$ cat config.mk
export PLATFORM = ihp-sg13g2
export DESIGN_NAME = axi4lite_mask_responder
export DESIGN_NICKNAME = d
export VERILOG_FILES = /design/src/rtl/axi4lite_mask_pkg.sv /design/src/rtl/axi4lite_mask_responder_lsb_mask32.sv /design/src/rtl/axi4lite_mask_responder.sv
export SDC_FILE = /design/constraint.sdc
export NUM_CORES = 1
export LEC_CHECK = 0
export ABC_AREA = 1
export BUFFER_PORTS_ARGS = -buffer_cell sg13g2_buf_4
export CAP_MARGIN = 20
export CORE_MARGIN = 25
export CORE_UTILIZATION = 35
export DETAILED_ROUTE_END_ITERATION = 16
export PLACE_DENSITY = 0.59
export SLEW_MARGIN = 20
export SYNTH_ARGS = -nofsm -noshare
export SYNTH_HDL_FRONTEND = slang
export SYNTH_SLANG_ARGS = --single-unit
export TNS_END_PERCENT = 50
$ cat constraint.sdc
create_clock -name aclk -period 1.7 [get_ports aclk]
set_input_delay 0 -clock aclk [delete_from_list [all_inputs] [get_ports aclk]]
set_output_delay 0 -clock aclk [all_outputs]
set_load 0.005 [all_outputs]
$ cat src/rtl/axi4lite_mask_pkg.sv
// Shared types and constants for the AXI4-Lite LSB-masking responder.
// Optional byte-strobe support is selected with MASK_RESPONDER_WSTRB_EN.
package axi4lite_mask_pkg;

  localparam int unsigned DATA_W  = 32;
  localparam int unsigned STRB_W  = DATA_W / 8;
  localparam int unsigned SHIFT_W = 5;

  // Register byte offsets (only address bits [3:2] decode)
  localparam logic [3:0] OFF_VALUE  = 4'h0;
  localparam logic [3:0] OFF_SHIFT  = 4'h4;
  localparam logic [3:0] OFF_RESULT = 4'h8;
  localparam logic [3:0] OFF_ID     = 4'hC;

  localparam logic [DATA_W-1:0] ID_DEFAULT = 32'h4D41_534B;

  typedef enum logic [1:0] {
    OKAY   = 2'b00,
    SLVERR = 2'b10
  } resp_t;

  typedef enum logic {
    W_IDLE = 1'b0,
    W_RESP = 1'b1
  } w_state_t;

  typedef enum logic {
    R_IDLE = 1'b0,
    R_DATA = 1'b1
  } r_state_t;

  // Byte-lane merge of new write data into an existing word
  function automatic logic [DATA_W-1:0] merge_bytes(input logic [DATA_W-1:0] old_w,
                                                    input logic [DATA_W-1:0] new_w,
                                                    input logic [STRB_W-1:0] strb);
    logic [DATA_W-1:0] res;
    res = old_w;
    for (int i = 0; i < int'(STRB_W); i++) begin
      if (strb[i]) res[i*8 +: 8] = new_w[i*8 +: 8];
    end
    return res;
  endfunction

endpackage

$ cat src/rtl/axi4lite_mask_responder_lsb_mask32.sv
// Clears the n least-significant bits of a 32-bit operand.
module lsb_mask32
  import axi4lite_mask_pkg::*;
(
  input  logic [SHIFT_W-1:0] n,
  input  logic [DATA_W-1:0]  operand,
  output logic [DATA_W-1:0]  result_c
);

  assign result_c = operand & (32'hFFFF_FFFF << n);

endmodule

$ cat src/rtl/axi4lite_mask_responder.sv
// AXI4-Lite responder around a register-mapped LSB-masking unit.
// Define MASK_RESPONDER_WSTRB_EN to honour byte strobes on register writes.
module axi4lite_mask_responder
  import axi4lite_mask_pkg::*;
#(
  parameter int unsigned       ADDR_W   = 8,
  parameter logic [DATA_W-1:0] ID_VALUE = ID_DEFAULT
) (
  input  logic              aclk,
  input  logic              aresetn,
  input  logic [ADDR_W-1:0] awaddr,
  input  logic              awvalid,
  output logic              awready,
  input  logic [DATA_W-1:0] wdata,
  input  logic [STRB_W-1:0] wstrb,
  input  logic              wvalid,
  output logic              wready,
  output logic [1:0]        bresp,
  output logic              bvalid,
  input  logic              bready,
  input  logic [ADDR_W-1:0] araddr,
  input  logic              arvalid,
  output logic              arready,
  output logic [DATA_W-1:0] rdata,
  output logic [1:0]        rresp,
  output logic              rvalid,
  input  logic              rready
);

  // Write-side state
  w_state_t            w_state_q, w_state_d;
  logic                aw_held_q, aw_held_d;
  logic                w_held_q, w_held_d;
  logic [ADDR_W-1:0]   awaddr_q, awaddr_d;
  logic [DATA_W-1:0]   wdata_q, wdata_d;
  logic [STRB_W-1:0]   wstrb_q, wstrb_d;
  logic                awready_q, awready_d;
  logic                wready_q, wready_d;
  logic                bvalid_q, bvalid_d;
  resp_t               bresp_q, bresp_d;

  // Register file
  logic [DATA_W-1:0]   value_q, value_d;
  logic [SHIFT_W-1:0]  shift_q, shift_d;
  logic [DATA_W-1:0]   result_q;
  logic [DATA_W-1:0]   mask_c;

  // Read-side state
  r_state_t            r_state_q, r_state_d;
  logic                arready_q, arready_d;
  logic                rvalid_q, rvalid_d;
  resp_t               rresp_q, rresp_d;
  logic [DATA_W-1:0]   rdata_q, rdata_d;

  // Write decode helpers
  logic                aw_hs, w_hs;
  logic [ADDR_W-1:0]   wr_addr;
  logic [DATA_W-1:0]   wr_data;
  logic [STRB_W-1:0]   wr_strb;
  logic [3:0]          wr_off;
  logic                wr_err;

  // Read decode helpers
  logic [3:0]          rd_off;
  logic                rd_err;

  logic                unused_addr_lsbs;
  assign unused_addr_lsbs = ^{wr_addr[1:0], araddr[1:0]};

  // RESULT is computed from the post-write VALUE/SHIFT so it never lags them
  lsb_mask32 u_mask (
    .n        (shift_d),
    .operand  (value_d),
    .result_c (mask_c)
  );

  // Write state register and register file
  always_ff @(posedge aclk or negedge aresetn) begin
    if (!aresetn) begin
      w_state_q <= W_IDLE;
      aw_held_q <= 1'b0;
      w_held_q  <= 1'b0;
      awaddr_q  <= '0;
      wdata_q   <= '0;
      wstrb_q   <= '0;
      awready_q <= 1'b0;
      wready_q  <= 1'b0;
      bvalid_q  <= 1'b0;
      bresp_q   <= OKAY;
      value_q   <= '0;
      shift_q   <= '0;
      result_q  <= '0;
    end else begin
      w_state_q <= w_state_d;
      aw_held_q <= aw_held_d;
      w_held_q  <= w_held_d;
      awaddr_q  <= awaddr_d;
      wdata_q   <= wdata_d;
      wstrb_q   <= wstrb_d;
      awready_q <= awready_d;
      wready_q  <= wready_d;
      bvalid_q  <= bvalid_d;
      bresp_q   <= bresp_d;
      value_q   <= value_d;
      shift_q   <= shift_d;
      result_q  <= mask_c;
    end
  end

  // Write FSM: collect AW and W in any order, commit, then hold the response
  always_comb begin
    w_state_d = w_state_q;
    aw_held_d = aw_held_q;
    w_held_d  = w_held_q;
    awaddr_d  = awaddr_q;
    wdata_d   = wdata_q;
    wstrb_d   = wstrb_q;
    awready_d = awready_q;
    wready_d  = wready_q;
    bvalid_d  = bvalid_q;
    bresp_d   = bresp_q;
    value_d   = value_q;
    shift_d   = shift_q;

    aw_hs   = awvalid & awready_q;
    w_hs    = wvalid & wready_q;
    wr_addr = aw_held_q ? awaddr_q : awaddr;
    wr_data = w_held_q ? wdata_q : wdata;
    wr_strb = w_held_q ? wstrb_q : wstrb;
    wr_off  = {wr_addr[3:2], 2'b00};
    wr_err  = (|wr_addr[ADDR_W-1:4]) || (wr_off == OFF_RESULT) ||
              (wr_off == OFF_ID) || (wr_strb == '0);

    unique case (w_state_q)
      W_IDLE: begin
        if ((aw_held_q || aw_hs) && (w_held_q || w_hs)) begin
          w_state_d = W_RESP;
          aw_held_d = 1'b0;
          w_held_d  = 1'b0;
          awready_d = 1'b0;
          wready_d  = 1'b0;
          bvalid_d  = 1'b1;
          bresp_d   = wr_err ? SLVERR : OKAY;
          if (!wr_err) begin
            unique case (wr_off)
`ifdef MASK_RESPONDER_WSTRB_EN
              OFF_VALUE: value_d = merge_bytes(value_q, wr_data, wr_strb);
              OFF_SHIFT: if (wr_strb[0]) shift_d = wr_data[SHIFT_W-1:0];
`else
              OFF_VALUE: value_d = wr_data;
              OFF_SHIFT: shift_d = wr_data[SHIFT_W-1:0];
`endif
              default: ;
            endcase
          end
        end else begin
          if (aw_hs) begin
            aw_held_d = 1'b1;
            awaddr_d  = awaddr;
          end
          if (w_hs) begin
            w_held_d = 1'b1;
            wdata_d  = wdata;
            wstrb_d  = wstrb;
          end
          awready_d = !(aw_held_q || aw_hs);
          wready_d  = !(w_held_q || w_hs);
        end
      end
      W_RESP: begin
        if (bready) begin
          w_state_d = W_IDLE;
          bvalid_d  = 1'b0;
          awready_d = 1'b1;
          wready_d  = 1'b1;
        end
      end
      default: w_state_d = W_IDLE;
    endcase
  end

  // Read state register
  always_ff @(posedge aclk or negedge aresetn) begin
    if (!aresetn) begin
      r_state_q <= R_IDLE;
      arready_q <= 1'b0;
      rvalid_q  <= 1'b0;
      rresp_q   <= OKAY;
      rdata_q   <= '0;
    end else begin
      r_state_q <= r_state_d;
      arready_q <= arready_d;
      rvalid_q  <= rvalid_d;
      rresp_q   <= rresp_d;
      rdata_q   <= rdata_d;
    end
  end

  // Read FSM: capture data from the current (pre-write) registers on accept
  always_comb begin
    r_state_d = r_state_q;
    arready_d = arready_q;
    rvalid_d  = rvalid_q;
    rresp_d   = rresp_q;
    rdata_d   = rdata_q;

    rd_off = {araddr[3:2], 2'b00};
    rd_err = |araddr[ADDR_W-1:4];

    unique case (r_state_q)
      R_IDLE: begin
        if (arvalid && arready_q) begin
          r_state_d = R_DATA;
          arready_d = 1'b0;
          rvalid_d  = 1'b1;
          rresp_d   = rd_err ? SLVERR : OKAY;
          rdata_d   = '0;
          if (!rd_err) begin
            unique case (rd_off)
              OFF_VALUE:  rdata_d = value_q;
              OFF_SHIFT:  rdata_d = {{(DATA_W-SHIFT_W){1'b0}}, shift_q};
              OFF_RESULT: rdata_d = result_q;
              OFF_ID:     rdata_d = ID_VALUE;
              default:    rdata_d = '0;
            endcase
          end
        end else begin
          arready_d = 1'b1;
        end
      end
      R_DATA: begin
        if (rready) begin
          r_state_d = R_IDLE;
          rvalid_d  = 1'b0;
          arready_d = 1'b1;
        end
      end
      default: r_state_d = R_IDLE;
    endcase
  end

  assign awready = awready_q;
  assign wready  = wready_q;
  assign bvalid  = bvalid_q;
  assign bresp   = bresp_q;
  assign arready = arready_q;
  assign rvalid  = rvalid_q;
  assign rresp   = rresp_q;
  assign rdata   = rdata_q;

endmodule

$ cat ihp-sg13g2_excerpts/config.mk
# Some lines of ihp-sg13g2/config.mk
# The design's config.mk overrides what is set with ?=.
export DONT_USE_CELLS += \
sg13g2_lgcp_1 \
sg13g2_sighold \
sg13g2_slgcp_1 \
sg13g2_dfrbp_2
export IO_PLACER_V ?= Metal2
export IO_PLACER_H ?= Metal3
export MIN_ROUTING_LAYER    ?= Metal2
export MAX_ROUTING_LAYER    ?= Metal5
$ cat ihp-sg13g2_excerpts/tech.lef
# Some lines of ihp-sg13g2/lef/sg13g2_tech.lef
LAYER Metal1
  TYPE ROUTING ;
  DIRECTION HORIZONTAL ;
  PITCH 0.42 ;
  WIDTH 0.16 ;
END Metal1
LAYER Metal2
  TYPE ROUTING ;
  DIRECTION VERTICAL ;
  PITCH 0.48 ;
  WIDTH 0.20 ;
END Metal2
LAYER Metal3
  TYPE ROUTING ;
  DIRECTION HORIZONTAL ;
  PITCH 0.42 ;
  WIDTH 0.20 ;
END Metal3
LAYER Metal4
  TYPE ROUTING ;
  DIRECTION VERTICAL ;
  PITCH 0.48 ;
  WIDTH 0.20 ;
END Metal4
LAYER Metal5
  TYPE ROUTING ;
  DIRECTION HORIZONTAL ;
  PITCH 0.42 ;
  WIDTH 0.20 ;
END Metal5
# Some lines of ihp-sg13g2/lef/sg13g2_stdcell.lef
SITE CoreSite
  CLASS CORE ;
  SIZE 0.48 BY 3.78 ;
END CoreSite
$ cat ihp-sg13g2_excerpts/setRC.tcl
# Some lines of ihp-sg13g2/setRC.tcl
# kohm/um and pF/um, for estimates until the routed wires are extracted.
set_layer_rc -layer Metal2 -resistance 2.53519E-03 -capacitance 1.69121E-04
set_layer_rc -layer Metal3 -resistance 1.54329E-03 -capacitance 1.82832E-04
set_layer_rc -layer Metal4 -resistance 6.31424E-04 -capacitance 1.66454E-04
set_layer_rc -layer Metal5 -resistance 6.84051E-04 -capacitance 8.57431E-05
set_wire_rc -signal -resistance 2.07259E-03 -capacitance 1.73072E-04
set_wire_rc -clock -resistance 2.48603E-03 -capacitance 1.44812E-04
$ cat ihp-sg13g2_excerpts/cells.lib
/* An excerpt, not the whole library; the values are those that the flow read. It holds, for a
   selection of cell families, the type with the most total area after synthesis (run 1). It also
   covers part of the worst setup path after synthesis (run 1). Delay tables are given for some arcs
   of that path. Everything else is left out. */
/* ihp-sg13g2/lib/sg13g2_stdcell_typ_1p20V_25C.lib */
library (sg13g2_stdcell_typ_1p20V_25C) {
  delay_model : table_lookup;
  capacitive_load_unit (1,pf);
  leakage_power_unit : "1pW";
  time_unit : "1ns";
  voltage_unit : "1V";
  nom_temperature : 25;
  nom_voltage : 1.2;
  operating_conditions (sg13g2_stdcell_typ_1p20V_25C) {
    process : 1;
    temperature : 25;
    voltage : 1.2;
  }
  lu_table_template (TIMING_DELAY_7x7ds1) {
    variable_1 : input_net_transition;
    variable_2 : total_output_net_capacitance;
  }
  cell (sg13g2_dfrbpq_1) {
    area : 48.9888;
    cell_leakage_power : 510.516;
    pin (Q) {
      direction : "output";
      function : "IQ";
      max_capacitance : 0.3;
    }
    pin (CLK) {
      direction : "input";
      capacitance : 0.00276968;
    }
    pin (D) {
      direction : "input";
      capacitance : 0.00141962;
    }
    pin (RESET_B) {
      direction : "input";
      capacitance : 0.00508666;
    }
    ff (IQ,IQN) {
      clear : "RESET_B'";
      clocked_on : "CLK";
      next_state : "D";
    }
  }
  cell (sg13g2_inv_4) {
    area : 10.8864;
    pin (Y) {
      direction : "output";
      function : "!(A)";
      max_capacitance : 1.2;
      timing () {
        related_pin : "A";
        timing_sense : negative_unate;
        timing_type : combinational;
        cell_fall (TIMING_DELAY_7x7ds1) {
          index_1 ("0.0186, 0.0966, 0.174, 0.3294, 0.6408, 1.263, 2.5074");
          index_2 ("0.001, 0.0936, 0.156, 0.2592, 0.432, 0.72, 1.2");
          values ( \
            "0.0162646, 0.0721143, 0.106943, 0.164463, 0.260761, 0.421334, 0.688736", \
            "0.0319803, 0.117677, 0.155566, 0.214491, 0.310953, 0.471342, 0.73874", \
            "0.0399339, 0.151627, 0.196367, 0.260684, 0.359729, 0.520436, 0.787565", \
            "0.0498548, 0.202455, 0.260076, 0.338028, 0.4494, 0.616963, 0.884761", \
            "0.0632911, 0.277363, 0.355427, 0.458509, 0.59727, 0.791468, 1.07765", \
            "0.0809626, 0.381209, 0.492814, 0.63427, 0.822692, 1.06998, 1.41155", \
            "0.10351, 0.516585, 0.67809, 0.883321, 1.14304, 1.48649, 1.93155" \
          );
        }
      }
    }
    pin (A) {
      direction : "input";
      capacitance : 0.0112211;
    }
  }
  cell (sg13g2_nand2_1) {
    area : 7.2576;
    cell_leakage_power : 81.2456;
    pin (Y) {
      direction : "output";
      function : "!(A*B)";
      max_capacitance : 0.3;
    }
    pin (A) {
      direction : "input";
      capacitance : 0.00288593;
    }
    pin (B) {
      direction : "input";
      capacitance : 0.00297812;
    }
  }
  cell (sg13g2_nand2_2) {
    area : 10.8864;
    pin (Y) {
      direction : "output";
      function : "!(A*B)";
      max_capacitance : 0.6;
      timing () {
        related_pin : "B";
        timing_sense : negative_unate;
        timing_type : combinational;
        cell_rise (TIMING_DELAY_7x7ds1) {
          index_1 ("0.0186, 0.0966, 0.174, 0.3294, 0.6408, 1.263, 2.5074");
          index_2 ("0.001, 0.0468, 0.078, 0.1296, 0.216, 0.36, 0.6");
          values ( \
            "0.0246127, 0.0903247, 0.133784, 0.205462, 0.325464, 0.525477, 0.858124", \
            "0.0487727, 0.133504, 0.17829, 0.250165, 0.370137, 0.570481, 0.902809", \
            "0.0611994, 0.168046, 0.21761, 0.292105, 0.412426, 0.612261, 0.945095", \
            "0.0776601, 0.22231, 0.28416, 0.370306, 0.49817, 0.700453, 1.03333", \
            "0.0970966, 0.301209, 0.384331, 0.496352, 0.649772, 0.871069, 1.21215", \
            "0.117837, 0.402762, 0.52099, 0.672913, 0.87744, 1.15228, 1.53852", \
            "0.135257, 0.528177, 0.697817, 0.918504, 1.20165, 1.57283, 2.06489" \
          );
        }
      }
    }
    pin (A) {
      direction : "input";
      capacitance : 0.00559162;
    }
    pin (B) {
      direction : "input";
      capacitance : 0.00571313;
    }
  }
  cell (sg13g2_o21ai_1) {
    area : 9.072;
    cell_leakage_power : 126.64;
    pin (Y) {
      direction : "output";
      function : "!((A1+A2)*B1)";
      max_capacitance : 0.3;
    }
    pin (A1) {
      direction : "input";
      capacitance : 0.00337155;
    }
    pin (A2) {
      direction : "input";
      capacitance : 0.0033406;
    }
    pin (B1) {
      direction : "input";
      capacitance : 0.00320963;
    }
  }
}
# Word level (Yosys, flattened, before mapping)
# Index checks and enable logic that the tools add are counted.
[totals] word_cells=98 ram_bits=0 latch_bits=0 memories=0 romBits=0 in_bits=59 reg_bits=158 output_inout_bits=41
[classes] add_sub_neg=0 n_mul=0 n_shift=1 div=0 muxes=39 eq_ne=10 n_lt_le_gt_ge=0 bitwise_logic=6 n_reduce_logical=24
[ops] operator="32-bit two-way mux" count=6
[ops] operator="32-bit case mux with 4 select lines" count=1
[ops] operator="32-bit bitwise AND" count=1
[ops] operator="32-bit by 5-bit << shifter with 32-bit output (first input constant)" count=1
[ops] operator="5-bit two-way mux" count=4
[ops] operator="1-bit two-way mux" count=17
[ops] operator="1-bit case mux with 2 select lines" count=7
[ops] operator="2-bit AND reduction" count=6
[ops] operator="2-bit equality test (second input constant)" count=4
[ops] operator="8-bit two-way mux" count=1
[ops] operator="2-bit != test (second input constant)" count=4
[ops] operator="4-bit OR reduction" count=2
[ops] operator="3-bit AND reduction" count=2
[ops] operator="1-bit logical OR" count=5
[ops] operator="2-bit by 1-bit equality test with 1-bit output (second input constant)" count=2
[ops] operator="2-bit logical NOT" count=2
[ops] operator="4-bit logical NOT" count=1
[ops] operator="2-bit two-way mux" count=2
[ops] operator="4-bit two-way mux" count=1
[ops] operator="2-bit nonzero test" count=2
[ops] operator="1-bit NOT" count=3
[ops] operator="1-bit bitwise AND" count=2
[ops] operator="1-bit logical AND" count=2
[ops] operator="1-bit logical NOT" count=2

# Depth between registers and ports, before layout
# Gate-level depths: netlist (run 1).
[logic_depth] word_depth=10 ltp_mapped=15

# Cells and area by module
# A second synthesis (run 1) with hierarchy kept.
[unflattened] hier_cells=772 area_unflattened_um2=12912.4
[modules_own_cells] module="axi4lite_mask_responder" instances=1 area_each_um2=12228.4 seq_area_each_um2=7544.3 cells_per_inst=685
[modules_own_cells] module="lsb_mask32" instances=1 area_each_um2=684.0 seq_area_each_um2=0.0 cells_per_inst=87

# Least setup slack after synthesis (run 1)
# Ideal clock, no wire load.
[synth_path] kind="register -> register" from="reg w_held_q" to="reg result_q[30]" t_arrival_ns=1.187 t_required_ns=1.582 setup_time_ns=0.118 setup_slack_ns=0.395 synth_period_minus_slack_ns=1.305 n_path_buf=2 stages_incl_launch_ff=14 cell_sequence="dfrbpq_1 -> buf_8 -> inv_4 -> nand2_2 -> nand3_1 -> nor2_2 -> nand3_1 -> buf_4 -> nand2b_1 -> nand2_2 -> nor2_2 -> inv_4 -> nor2_2 -> nor2b_1"
[synth_via] elab_chain_cells=8
[synth_lines] item="start, declared" line="axi4lite_mask_responder.sv:33" text="logic w_held_q, w_held_d;"
[synth_lines] item="start signal, assigned" line="axi4lite_mask_responder.sv:96" text="w_held_q <= w_held_d;"
[synth_lines] item="4-bit two-way mux" line="axi4lite_mask_responder.sv:129" text="wr_strb = w_held_q ? wstrb_q : wstrb;"
[synth_lines] item="4-bit logical NOT" line="axi4lite_mask_responder.sv:132" text="(wr_off == OFF_ID) || (wr_strb == '0);"
[synth_lines] item="1-bit logical OR" line="axi4lite_mask_responder.sv:132"
[synth_lines] item="5-bit two-way mux" line="axi4lite_mask_responder.sv:144" text="if (!wr_err) begin"
[synth_lines] item="5-bit two-way mux" line="axi4lite_mask_responder.sv:136" text="if ((aw_held_q || aw_hs) && (w_held_q || w_hs)) begin"
[synth_lines] item="5-bit two-way mux" line="axi4lite_mask_responder.sv:134" text="unique case (w_state_q)"
[synth_lines] item="32-bit by 5-bit << shifter with 32-bit output" line="axi4lite_mask_responder_lsb_mask32.sv:10" text="assign result_c = operand & (32'hFFFF_FFFF << n);"
[synth_lines] item="32-bit bitwise AND *" line="axi4lite_mask_responder_lsb_mask32.sv:10"
[synth_lines] item="via mask_c[30]" line="axi4lite_mask_responder.sv:46" text="logic [DATA_W-1:0] mask_c;"
[synth_lines] item="end signal, assigned" line="axi4lite_mask_responder.sv:106" text="result_q <= mask_c;"
[synth_lines] item="end, declared" line="axi4lite_mask_responder.sv:45" text="logic [DATA_W-1:0] result_q;"
# Mark *: on every way through the listed nets, which the timed path passes. The rest lies on a longest branch.
# A chain may end at the register's enable or synchronous reset.

# Final worst setup path (run 1)
[layout_path] from="reg wready_q (netlist: wready)" to="reg result_q[14]"
[layout_lines] item="start, declared" line="axi4lite_mask_responder.sv:38" text="logic wready_q, wready_d;"
[layout_lines] item="start signal, assigned" line="axi4lite_mask_responder.sv:101" text="wready_q <= wready_d;"
[layout_lines] item="1-bit bitwise AND" line="axi4lite_mask_responder.sv:126" text="w_hs = wvalid & wready_q;"
[layout_lines] item="1-bit logical OR" line="axi4lite_mask_responder.sv:136"
[layout_lines] item="1-bit logical AND" line="axi4lite_mask_responder.sv:136"
[layout_lines] item="32-bit two-way mux" line="axi4lite_mask_responder.sv:136"
[layout_lines] item="32-bit two-way mux" line="axi4lite_mask_responder.sv:134"
[layout_lines] item="via u_mask.operand[14]" line="axi4lite_mask_responder_lsb_mask32.sv:6" text="input logic [DATA_W-1:0] operand,"
[layout_lines] item="32-bit bitwise AND" line="axi4lite_mask_responder_lsb_mask32.sv:10"
[layout_lines] item="via mask_c[14]" line="axi4lite_mask_responder.sv:46"
# The timed path passes the listed nets, and every way through them passes these cells.

# Use of the excerpt's cells after synthesis (run 1)
[synth_cell_usage] cell_type="dfrbpq_1" count=153 area_um2=7495.3
[synth_cell_usage] cell_type="o21ai_1" count=110 area_um2=997.9
[synth_cell_usage] cell_type="nand2_1" count=126 area_um2=914.5
[synth_cell_usage] cell_type="nand2_2" count=12 area_um2=130.6
[synth_cell_usage] cell_type="inv_4" count=3 area_um2=32.7
[synth_cell_usage] cell_type="types not in the excerpt (22)" count=328 area_um2=2935.0
[synth_cell_usage] cell_type="total" count=732 area_um2=12505.9

# Slew, load and delay along the worst setup path after synthesis (run 1)
# Ideal clock, no wire load.
[synth_launch] kind="register -> register" launch_clk_at_ns=0.0000
[synth_arcs] cell_type="dfrbpq_1" pins="CLK->Q" edge_in_out="rise->rise" input_slew_ns=0.0000 fanout=1 load_cap_pF=0.0087 arc_delay_ns=0.1698 t_out_ns=0.1698
[synth_arcs] cell_type="buf_8" pins="A->X" edge_in_out="rise->rise" input_slew_ns=0.0467 fanout=4 load_cap_pF=0.0197 arc_delay_ns=0.0769 t_out_ns=0.2466
[synth_arcs] cell_type="inv_4" pins="A->Y" edge_in_out="rise->fall" input_slew_ns=0.0247 fanout=2 load_cap_pF=0.0090 arc_delay_ns=0.0225 t_out_ns=0.2692
[synth_arcs] cell_type="nand2_2" pins="B->Y" edge_in_out="fall->rise" input_slew_ns=0.0144 fanout=3 load_cap_pF=0.0083 arc_delay_ns=0.0336 t_out_ns=0.3028
[synth_arcs] cell_type="nand3_1" pins="B->Y" edge_in_out="rise->fall" input_slew_ns=0.0352 fanout=4 load_cap_pF=0.0146 arc_delay_ns=0.1422 t_out_ns=0.4450
[synth_arcs] cell_type="nor2_2" pins="A->Y" edge_in_out="fall->rise" input_slew_ns=0.1434 fanout=7 load_cap_pF=0.0205 arc_delay_ns=0.1408 t_out_ns=0.5859
[synth_arcs] cell_type="nand3_1" pins="A->Y" edge_in_out="rise->fall" input_slew_ns=0.1117 fanout=1 load_cap_pF=0.0036 arc_delay_ns=0.0898 t_out_ns=0.6756
[synth_arcs] cell_type="buf_4" pins="A->X" edge_in_out="fall->fall" input_slew_ns=0.0697 fanout=6 load_cap_pF=0.0225 arc_delay_ns=0.1020 t_out_ns=0.7776
[synth_arcs] cell_type="nand2b_1" pins="B->Y" edge_in_out="fall->rise" input_slew_ns=0.0336 fanout=1 load_cap_pF=0.0060 arc_delay_ns=0.0461 t_out_ns=0.8238
[synth_arcs] cell_type="nand2_2" pins="B->Y" edge_in_out="rise->fall" input_slew_ns=0.0412 fanout=4 load_cap_pF=0.0277 arc_delay_ns=0.1009 t_out_ns=0.9246
[synth_arcs] cell_type="nor2_2" pins="B->Y" edge_in_out="fall->rise" input_slew_ns=0.0950 fanout=4 load_cap_pF=0.0204 arc_delay_ns=0.1218 t_out_ns=1.0464
[synth_arcs] cell_type="inv_4" pins="A->Y" edge_in_out="rise->fall" input_slew_ns=0.1092 fanout=7 load_cap_pF=0.0282 arc_delay_ns=0.0597 t_out_ns=1.1061
[synth_arcs] cell_type="nor2_2" pins="A->Y" edge_in_out="fall->rise" input_slew_ns=0.0425 fanout=1 load_cap_pF=0.0030 arc_delay_ns=0.0527 t_out_ns=1.1588
[synth_arcs] cell_type="nor2b_1" pins="A->Y" edge_in_out="rise->fall" input_slew_ns=0.0375 fanout=1 load_cap_pF=0.0014 arc_delay_ns=0.0281 t_out_ns=1.1870
[synth_path_end] t_arrival_ns=1.1870 t_required_ns=1.5823 setup_slack_ns=0.3953

==> results of run 1 <==
path summary, 6_finish.rpt:
| check | slack [ns] | cells after the start | from | to |
|---|---|---|---|---|
| max in group asynchronous | 0.82 | 5 | aresetn | wdata_q[28]$_DFFE_PN0P_ |
| worst max-delay path | 0.19 | 12 | wready$_DFFE_PN0P_ | result_q[14]$_DFF_PN0_ |
| worst min register to register | 0.29 | 2 | wdata_q[30]$_DFFE_PN0P_ | wdata_q[30]$_DFFE_PN0P_ |
| worst min-delay path | 0.21 | 3 | awaddr[4] | awaddr_q[4]$_DFFE_PN0P_ |
| worst max register to register | 0.19 | 12 | wready$_DFFE_PN0P_ | result_q[14]$_DFF_PN0_ |
| min in group asynchronous | 0.38 | 3 | aresetn | value_q[17]$_DFF_PN0_ |
kinds of logic (layout without fill, tap and decap cells):
group                  count (synthesis)  count (layout)  share of synthesized area
AOI/OAI and AO/OA                    158             158                      0.119
and+or+nand+nor                      261             261                      0.169
other                                  1               2                   0.000580
buffers and inverters                130             374                     0.0696
muxes                                 29              29                     0.0421
DFF                                  153             153                      0.599
worst register-to-register path: stages, from the launching register on:
cell and delay, ns:
dfrbpq_1 0.20, nand2_1 0.10, nand2_2 0.06, nand3_1 0.12
nor2_2 0.09, buf_1 0.13, nand3_1 0.09, buf_4 0.12
buf_4 0.10, buf_1 0.12, a21oi_1 0.13, nand2_1 0.07
a21oi_1 0.06
cells in the mapped netlist:
cell type	n	area [µm²]
nor4_1	2	21.8
inv_4	3	32.7
buf_8	2	47.2
nor2_1	41	298
dfrbpq_1	153	7500
a21oi_1	24	218
buf_2	1	9.07
buf_4	5	72.6
nand2_1	126	914
nor2b_1	14	127
tielo	1	7.26
a221oi_1	2	29.0
and3_1	1	12.7
o21ai_1	110	998
nand2_2	12	131
mux2_1	29	526
nor3_1	4	36.3
a21o_1	3	38.1
inv_1	85	463
inv_2	1	7.26
nand2b_1	21	191
buf_1	33	240
nor2_2	9	98.0
a22oi_1	19	206
nand4_1	4	43.5
nand3_1	23	209
and2_1	4	36.3
power groups by stage:
stage / logic, mW / clock network (mW) / registers [mW]
after floorplan: 1.48 / 0 / 6.77
after global placement: 2.16 / 0 / 6.90
after detailed placement: 2.20 / 0 / 6.91
after CTS: 2.30 / 4.05 / 6.87
after global routing: 2.58 / 4.23 / 6.96
final: 2.27 / 4.01 / 6.86
cell usage in the layout (no fill, tap or decap), types with 3 or more instances in the layout:
cell and count:
nor2b_1 14, nand4_1 4, dfrbpq_1 153, and2_1 4, dlygate4sd3_1 53, buf_8 33, buf_1 70, o21ai_1 110
nand2b_1 21, a22oi_1 19, buf_4 98, inv_1 92, inv_4 3, buf_16 16, nor3_1 4, nand2_1 126
nand3_1 23, mux2_1 29, nor2_2 9, nor2_1 41, a21oi_1 24, buf_2 8, nand2_2 12, a21o_1 3
per-stage QoR:
| stage | setup slack [ns] | hold WS [ns] | std cells | instance area (µm²) | power (mW) |
|---|---|---|---|---|---|
| final | 0.188 | 0.206 | 977 | 16600 | 13.1 |
| after global routing | 0.00854 | 0.184 | 977 | 16600 | 13.8 |
| after CTS | 0.207 | 0.177 | 977 | 16600 | 13.2 |
| after detailed placement | 0.203 | 0.162 | 868 | 14100 | 9.10 |
| after global placement | 0.247 | 0.155 | 865 | 14100 | 9.06 |
| after floorplan | 0.395 | 0.0722 | 733 | 12500 | 8.25 |
layer usage:
| metal | up-vias | track usage | routed length [µm] |
|---|---|---|---|
| Metal3 | 72 | 0.105 | 12500 |
| Metal4 | 0 | 0 | 467 |
| Metal1 | 2982 | - | - |
| Metal2 | 2456 | 0.135 | 12000 |
| Metal5 | - | 0 | 0 |
area by class of cell:
cell class	instances	area (µm²)	share of cell area
clock buffers	49	1500	0.0908
clock inverters	7	38.1	0.00230
inverters	89	503	0.0304
flip-flops and latches	153	7500	0.453
multi-input cells	448	4130	0.250
tie cells	2	14.5	0.000877
repair buffers	229	2870	0.173
sequential cells by signal (all words and copies together), names as in the netlist:
name	cells
arready	1
aw_held_q	1
awaddr_q	6
awready	1
bresp	1
bvalid	1
r_state_q	1
rdata	32
result_q	32
rresp	1
rvalid	1
shift_q	5
value_q	31
w_held_q	1
w_state_q	1
wdata_q	32
wready	1
wstrb_q	4
==> results.yml, run 1 <==
setup_path:
  path_buf_inv: 4
  crit_family: "simple AND/OR/NAND/NOR gates"
  cp_slowest_cell: "dfrbpq_1"
  critical_path.startpoint_type: "flop"
  cp-end-kind: "flop"
  crit_chain: "nand2_1 -> nand2_2 -> nand3_1 -> nor2_2 -> buf_1 -> nand3_1 -> buf_4 -> buf_4 -> buf_1 -> a21oi_1 -> nand2_1 -> a21oi_1"
  critPathRequiredTime_ns: 1.95
  critPathKind: "reg2reg"
  critPathArrivalTime_ns: 1.76
  path_max_fanout: 8
  max_stage_delay_ns: 0.20
cts:
  postCtsSetupBuffers: 0
  cts_buffers: 49
  ctsResizeCount: 0
  clkTransAtPathRegs_ns: 0.02
  cts_tree: "built"
  clockBufferDepth: 3
  cts_max_level: 5
  hold_buffers: 53
  clock_sinks: 153
  cts_root_buf: "buf_8"
  clk-insertion-delay-late_ns: 0.37
route:
  wirelength_um: 25000
  drc: 0
  wire_per_inst_um: 25.6
  first_pass_iters: 4
  first_iter_violations: 213
  viasPerCell: 5.64
  drtAntennaViolNets: 0
  vias: 5510
timing:
  timing.fmax_mhz: 661
  min_period_ns: 1.51
  fin_crit_sh: 0.889
  rsz0062_at_grt: "false"
  clock-skew-final_ns: 0.00541
  final_hold_viol_count: 0
  drv_fanout: 1
  setup_viol: 0
  worst_pin_slew_ns: 0.334
  slew-limit-headroom: 0.867
  final_max_slew_viol_count: 0
  tns_ns: 0
place:
  dp_hpwl_um: 19800
  port_buffers: 93
  gp_congestion: 0.513
grt:
  grt_pass1_vias: 5984
  grt_usage: 0.0593
  grt_max_degree: 17
  grt_first_pass_wirelength_um: 38900
  grt_overflow: 0
  antenna_found_initial: 0
yosys:
  yosysWarnings: 1
  synthCells: 732
  ys_ff_latch: 153
  syn_area_mm2: 0.0125
  avgSynthCellArea_um2: 17.1
  synth_cell_types: 27
  ys_seq_area_frac: 0.599
floorplan:
  start_util: 0.359
  fp-row-count: 49
  n_tap_cell: 0
  die_height_um: 239
  io_pins: 100
  die_x_um: 239
  die_area_mm2: 0.0571
  core_mm2: 0.0349
pwr:
  ir_drop_mv: 9.68
  p_clk_frac: 0.305
  power_frac_seq: 0.522
  switching_share: 0.214
  intPower_mw: 10.3
  switchingPower_mw: 2.81
  power_density_mw_per_mm2: 794
  p_comb_frac: 0.173
  p_leak_nw: 1270
min_path:
  hp-class: "in2reg"
run_status:
  status: "finished, violations left"
  violations: "fanout limit"
layout:
  area_growth_pct: 32.4
  num-fill-cells: 2020
  nNetsFinal: 1031
  finish.utilization: 0.475
  layout-drive-gt1-share: 0.184
  num_antenna_cells: 0
run:
  drv_cap: 0
No activity file was read; power rests on OpenSTA's default activity.
==> run 2: changes to the inputs <==
==> constraint.sdc (replaced) <==
create_clock -name aclk -period 1.7 [get_ports aclk]
set_input_delay 0.34 -clock aclk [delete_from_list [all_inputs] [get_ports aclk]]
set_output_delay 0.34 -clock aclk [all_outputs]
set_load 0.005 [all_outputs]
==> results.yml, run 2 (synthesis results as in run 1) <==
place:
  gp_congestion: 0.514
  port_buffers: 93
  dp_hpwl_um: 19700
  place_inst: 877
cts:
  clk-insertion-delay-late_ns: 0.37
  ctsResizeCount: 0
  cts_max_level: 5
  hold_buffers: 0
  clock_sinks: 153
  postCtsSetupBuffers: 0
  clockBufferDepth: 3
  clkTransAtPathRegs_ns: 0.03
  cts_root_buf: "buf_8"
  cts_tree: "built"
  cts_buffers: 49
floorplan:
  die_area_mm2: 0.0571
  die_x_um: 239
  core_mm2: 0.0349
  n_tap_cell: 0
  fp-row-count: 49
  die_height_um: 239
  io_pins: 100
  start_util: 0.359
grt:
  grt_pass1_vias: 5799
  grt_first_pass_wirelength_um: 38200
  grt_usage: 0.0586
  grt_overflow: 0
  antenna_found_initial: 0
  grt_max_degree: 17
timing:
  rsz0062_at_grt: "false"
  final_max_slew_viol_count: 0
  drv_fanout: 1
  timing.hold.ws_ns: 0.122
  fin_crit_sh: 0.919
  min_period_ns: 1.56
  worst_pin_slew_ns: 0.244
  slew-limit-headroom: 0.903
  clock-skew-final_ns: 0.00575
  final_hold_viol_count: 0
  timing.fmax_mhz: 640
  setup_viol: 0
pwr:
  p_leak_nw: 1300
  intPower_mw: 10.3
  total_power_mw: 13.1
  power_density_mw_per_mm2: 828
  power_frac_seq: 0.525
  p_clk_frac: 0.307
  p_comb_frac: 0.168
  ir_drop_mv: 11.2
  switching_share: 0.213
  switchingPower_mw: 2.79
run_status:
  violations: "fanout limit"
  status: "finished, violations left"
layout:
  final_common_cell: "dfrbpq_1"
  layout_common_cells: "dfrbpq_1, nand2_1, o21ai_1, buf_4, inv_1"
  finish.utilization: 0.453
  stdcell_count: 933
  layout-drive-gt1-share: 0.195
  nNetsFinal: 987
  num_antenna_cells: 0
  area_growth_pct: 26.1
route:
  wirelength_um: 24600
  vias: 5276
  drtAntennaViolNets: 0
  first_pass_iters: 4
  viasPerCell: 5.65
  wire_per_inst_um: 26.4
  drc: 0
  first_iter_violations: 219
setup_path:
  critPathArrivalTime_ns: 1.80
  critPathRequiredTime_ns: 1.94
  cp-end-kind: "flop"
  path_max_fanout: 8
  critical_path.startpoint_type: "flop"
  critPathKind: "reg2reg"
min_path:
  hp-class: "in2reg"
run:
  drv_cap: 0
## run 2: cell count changes in the layout (fill, tap and decap cells not counted), sizes merged
cell	before	now
dlygate4sd3	53	0
buf	225	234
## run 2: final timing paths
kind	from	to	slack (ns)	depth (start not counted)
setup / recovery	w_held_q$_DFFE_PN0P_	result_q[30]$_DFF_PN0_	0.14	10
hold / removal	rready	rvalid$_DFFE_PN0P_	0.12	2
setup reg to reg	w_held_q$_DFFE_PN0P_	result_q[30]$_DFF_PN0_	0.14	10
hold reg to reg	wdata_q[17]$_DFFE_PN0P_	wdata_q[17]$_DFFE_PN0P_	0.29	2
max in group asynchronous	aresetn	rdata[15]$_DFFE_PN0P_	0.95	4
min in group asynchronous	aresetn	value_q[5]$_DFF_PN0_	0.21	1
## run 2: cell type report
type / instances / area, µm²
clock buffers: 49 / 1500
clock inverters: 7 / 38.1
fillers: 2091 / 19100
inverters: 89 / 503
multi-input cells: 448 / 4140
flip-flops and latches: 153 / 7500
tie cells: 2 / 14.5
repair buffers: 185 / 2070
## run 2: worst max-delay path: stages (launching register included)
cell and delay [ns]:
dfrbpq_1 0.25, inv_4 0.05, nand2_2 0.05, nand3_1 0.14, nor2_2 0.11, buf_1 0.13, nand3_1 0.15, buf_4 0.14
buf_1 0.13, a21oi_1 0.14, nor2b_1 0.14
## run 2: metrics by stage
| stage | TNS [ns] | setup slack (ns) | instance area, µm² |
|---|---|---|---|
| after CTS | 0 | 0.151 | 15800 |
| final | 0 | 0.139 | 15800 |
| after global routing | 0 | 0.0239 | 15800 |
| after floorplan | 0 | 0.261 | 12500 |
| after global placement | 0 | 0.0426 | 14200 |
| after detailed placement | -0.0727 | -0.0410 | 14200 |
## run 2: routing by layer
layer | vias up | wire, µm | track usage
Metal3 | 62 | 12700 | 0.108
Metal5 | - | 0 | 0
Metal1 | 2901 | - | -
Metal2 | 2313 | 11500 | 0.127
Metal4 | 0 | 406 | 0.000826
## run 2: power groups by stage
stage	clock network [mW]	logic (mW)	registers, mW
after floorplan	0	1.48	6.77
after global placement	0	2.18	6.90
after detailed placement	0	2.20	6.90
after CTS	4.06	2.21	6.87
after global routing	4.23	2.50	6.95
final	4.01	2.19	6.86
==> run 3: changes to the inputs <==
--- a/config.mk
+++ b/config.mk
@@ -6,12 +6,12 @@
 export NUM_CORES = 1
 export LEC_CHECK = 0
 export ABC_AREA = 1
-export BUFFER_PORTS_ARGS = -buffer_cell sg13g2_buf_4
+export BUFFER_PORTS_ARGS = -buffer_cell sg13g2_buf_2
 export CAP_MARGIN = 20
 export CORE_MARGIN = 25
 export CORE_UTILIZATION = 35
 export DETAILED_ROUTE_END_ITERATION = 16
-export PLACE_DENSITY = 0.59
+export PLACE_DENSITY_LB_ADDON = 0.05
 export SLEW_MARGIN = 20
 export SYNTH_ARGS = -nofsm -noshare
 export SYNTH_HDL_FRONTEND = slang
==> results.yml, run 3 (synthesis results as in run 1) <==
run_status:
  status: "finished, violations left"
  violations: "fanout limit"
setup_path:
  max_stage_delay_ns: 0.21
  critical_path.startpoint_type: "flop"
  reg2reg_depth: 10
  path_depth: 10
  cp_slowest_cell: "dfrbpq_1"
  timing.critical_path.mode_cell: "buf_1"
  crit_chain: "inv_4 -> buf_1 -> buf_1 -> nand2b_1 -> o21ai_1 -> nand4_1 -> nand2_2 -> inv_1 -> buf_1 -> nor4_1"
  critPathKind: "reg2reg"
  cp-end-kind: "flop"
  crit_family: "simple AND/OR/NAND/NOR gates"
  path_max_fanout: 8
  critPathArrivalTime_ns: 1.75
  path_buf_inv: 5
  critPathRequiredTime_ns: 1.91
pwr:
  switchingPower_mw: 2.88
  p_comb_frac: 0.168
  ir_drop_mv: 30.0
  power_density_mw_per_mm2: 850
  total_power_mw: 13.1
  power_frac_seq: 0.524
  p_clk_frac: 0.308
  intPower_mw: 10.2
  p_leak_nw: 1300
  switching_share: 0.220
floorplan:
  die_height_um: 239
  n_tap_cell: 0
  core_mm2: 0.0349
  die_x_um: 239
  fp-row-count: 49
  io_pins: 100
  start_util: 0.359
  die_area_mm2: 0.0571
route:
  first_pass_iters: 4
  dr_wl_metal4_um: 367
  drtAntennaViolNets: 0
  first_iter_violations: 216
  routed-wl-metal3_um: 14000
  viasPerCell: 5.74
  drc: 0
  vias: 5451
  wl_metal2_um: 12600
  wirelength_um: 27000
  wire_per_inst_um: 28.5
timing:
  timing.fmax_mhz: 651
  fin_crit_sh: 0.904
  drv_fanout: 1
  tns_ns: 0
  min_period_ns: 1.54
  fin_ws_ns: 0.163
  setup_viol: 0
  final_hold_viol_count: 0
  slew-limit-headroom: 0.866
  rsz0062_at_grt: "false"
  worst_pin_slew_ns: 0.335
  final_max_slew_viol_count: 0
  clock-skew-final_ns: 0.00898
layout:
  num_antenna_cells: 0
  final_common_cell: "dfrbpq_1"
  layout-drive-gt1-share: 0.191
  design_area_mm2: 0.0154
  layout_common_cells: "dfrbpq_1, nand2_1, o21ai_1, buf_2, buf_1"
  nNetsFinal: 1003
  area_growth_pct: 23.1
  finish.utilization: 0.442
cts:
  clock_sinks: 153
  cts_max_level: 5
  clockBufferDepth: 3
  hold_buffers: 0
  postCtsSetupBuffers: 0
  cts_root_buf: "buf_8"
  cts_tree: "built"
  clk-insertion-delay-late_ns: 0.37
  cts_buffers: 49
  clkTransAtPathRegs_ns: 0.03
  ctsResizeCount: 0
place:
  dpl_worst_slack_ns: 0.00839
  port_buffers: 93
  gp_congestion: 0.526
  dp_hpwl_um: 21700
  place_area_mm2: 0.0138
grt:
  grt_pass1_vias: 6119
  grt_usage: 0.0639
  grt_overflow: 0
  grt_first_pass_wirelength_um: 41500
  antenna_found_initial: 0
  grt_max_degree: 17
min_path:
  hp-class: "in2reg"
  hold_depth: 2
run:
  drv_cap: 0
-- run 3: path summary, 6_finish.rpt --
path,from,to,slack (ns)
max,w_held_q$_DFFE_PN0P_,result_q[5]$_DFF_PN0_,0.16
min,rready,rvalid$_DFFE_PN0P_,0.12
min in group asynchronous,aresetn,result_q[16]$_DFF_PN0_,0.25
min reg2reg,rdata[17]$_DFFE_PN0P_,rdata[17]$_DFFE_PN0P_,0.29
max reg2reg,w_held_q$_DFFE_PN0P_,result_q[5]$_DFF_PN0_,0.16
max in group asynchronous,aresetn,aw_held_q$_DFFE_PN0P_,0.79
-- run 3: worst reg2reg max path, stage by stage, from the launching register on --
cell	delay (ns)
dfrbpq_1	0.21
inv_4	0.04
buf_1	0.16
buf_1	0.14
nand2b_1	0.07
o21ai_1	0.08
nand4_1	0.17
nand2_2	0.14
inv_1	0.09
buf_1	0.09
nor4_1	0.18
-- run 3: stage by stage --
step / hold WS [ns] / instances
finish: 0.116 / 949
global placement: 0.276 / 892
detailed placement: 0.280 / 893
floorplan: 0.266 / 733
CTS: 0.0927 / 949
global route: 0.0857 / 949
-- run 3: final cells by class --
| type | count | area [µm²] |
|---|---|---|
| timing repair buffer | 201 | 1700 |
| tie | 2 | 14.5 |
| inverter | 89 | 503 |
| fill | 2156 | 19500 |
| clock buffer | 49 | 1500 |
| clock inverter | 7 | 38.1 |
| sequential | 153 | 7500 |
| multi-input combinational | 448 | 4130 |
-- run 3: power by group through the flow --
| stage | Sequential [mW] | Combinational, mW | Clock (mW) |
|---|---|---|---|
| after detailed placement | 6.90 | 2.22 | 0 |
| after floorplan | 6.77 | 1.48 | 0 |
| after CTS | 6.87 | 2.24 | 4.08 |
| final | 6.85 | 2.20 | 4.03 |
| after global routing | 6.95 | 2.52 | 4.26 |
| after global placement | 6.88 | 2.19 | 0 |
-- run 3: per-layer routing --
layer,global-route usage,part of all wire
Metal4,0.00120,0.014
Metal2,0.135,0.47
Metal5,0,0
Metal3,0.120,0.52
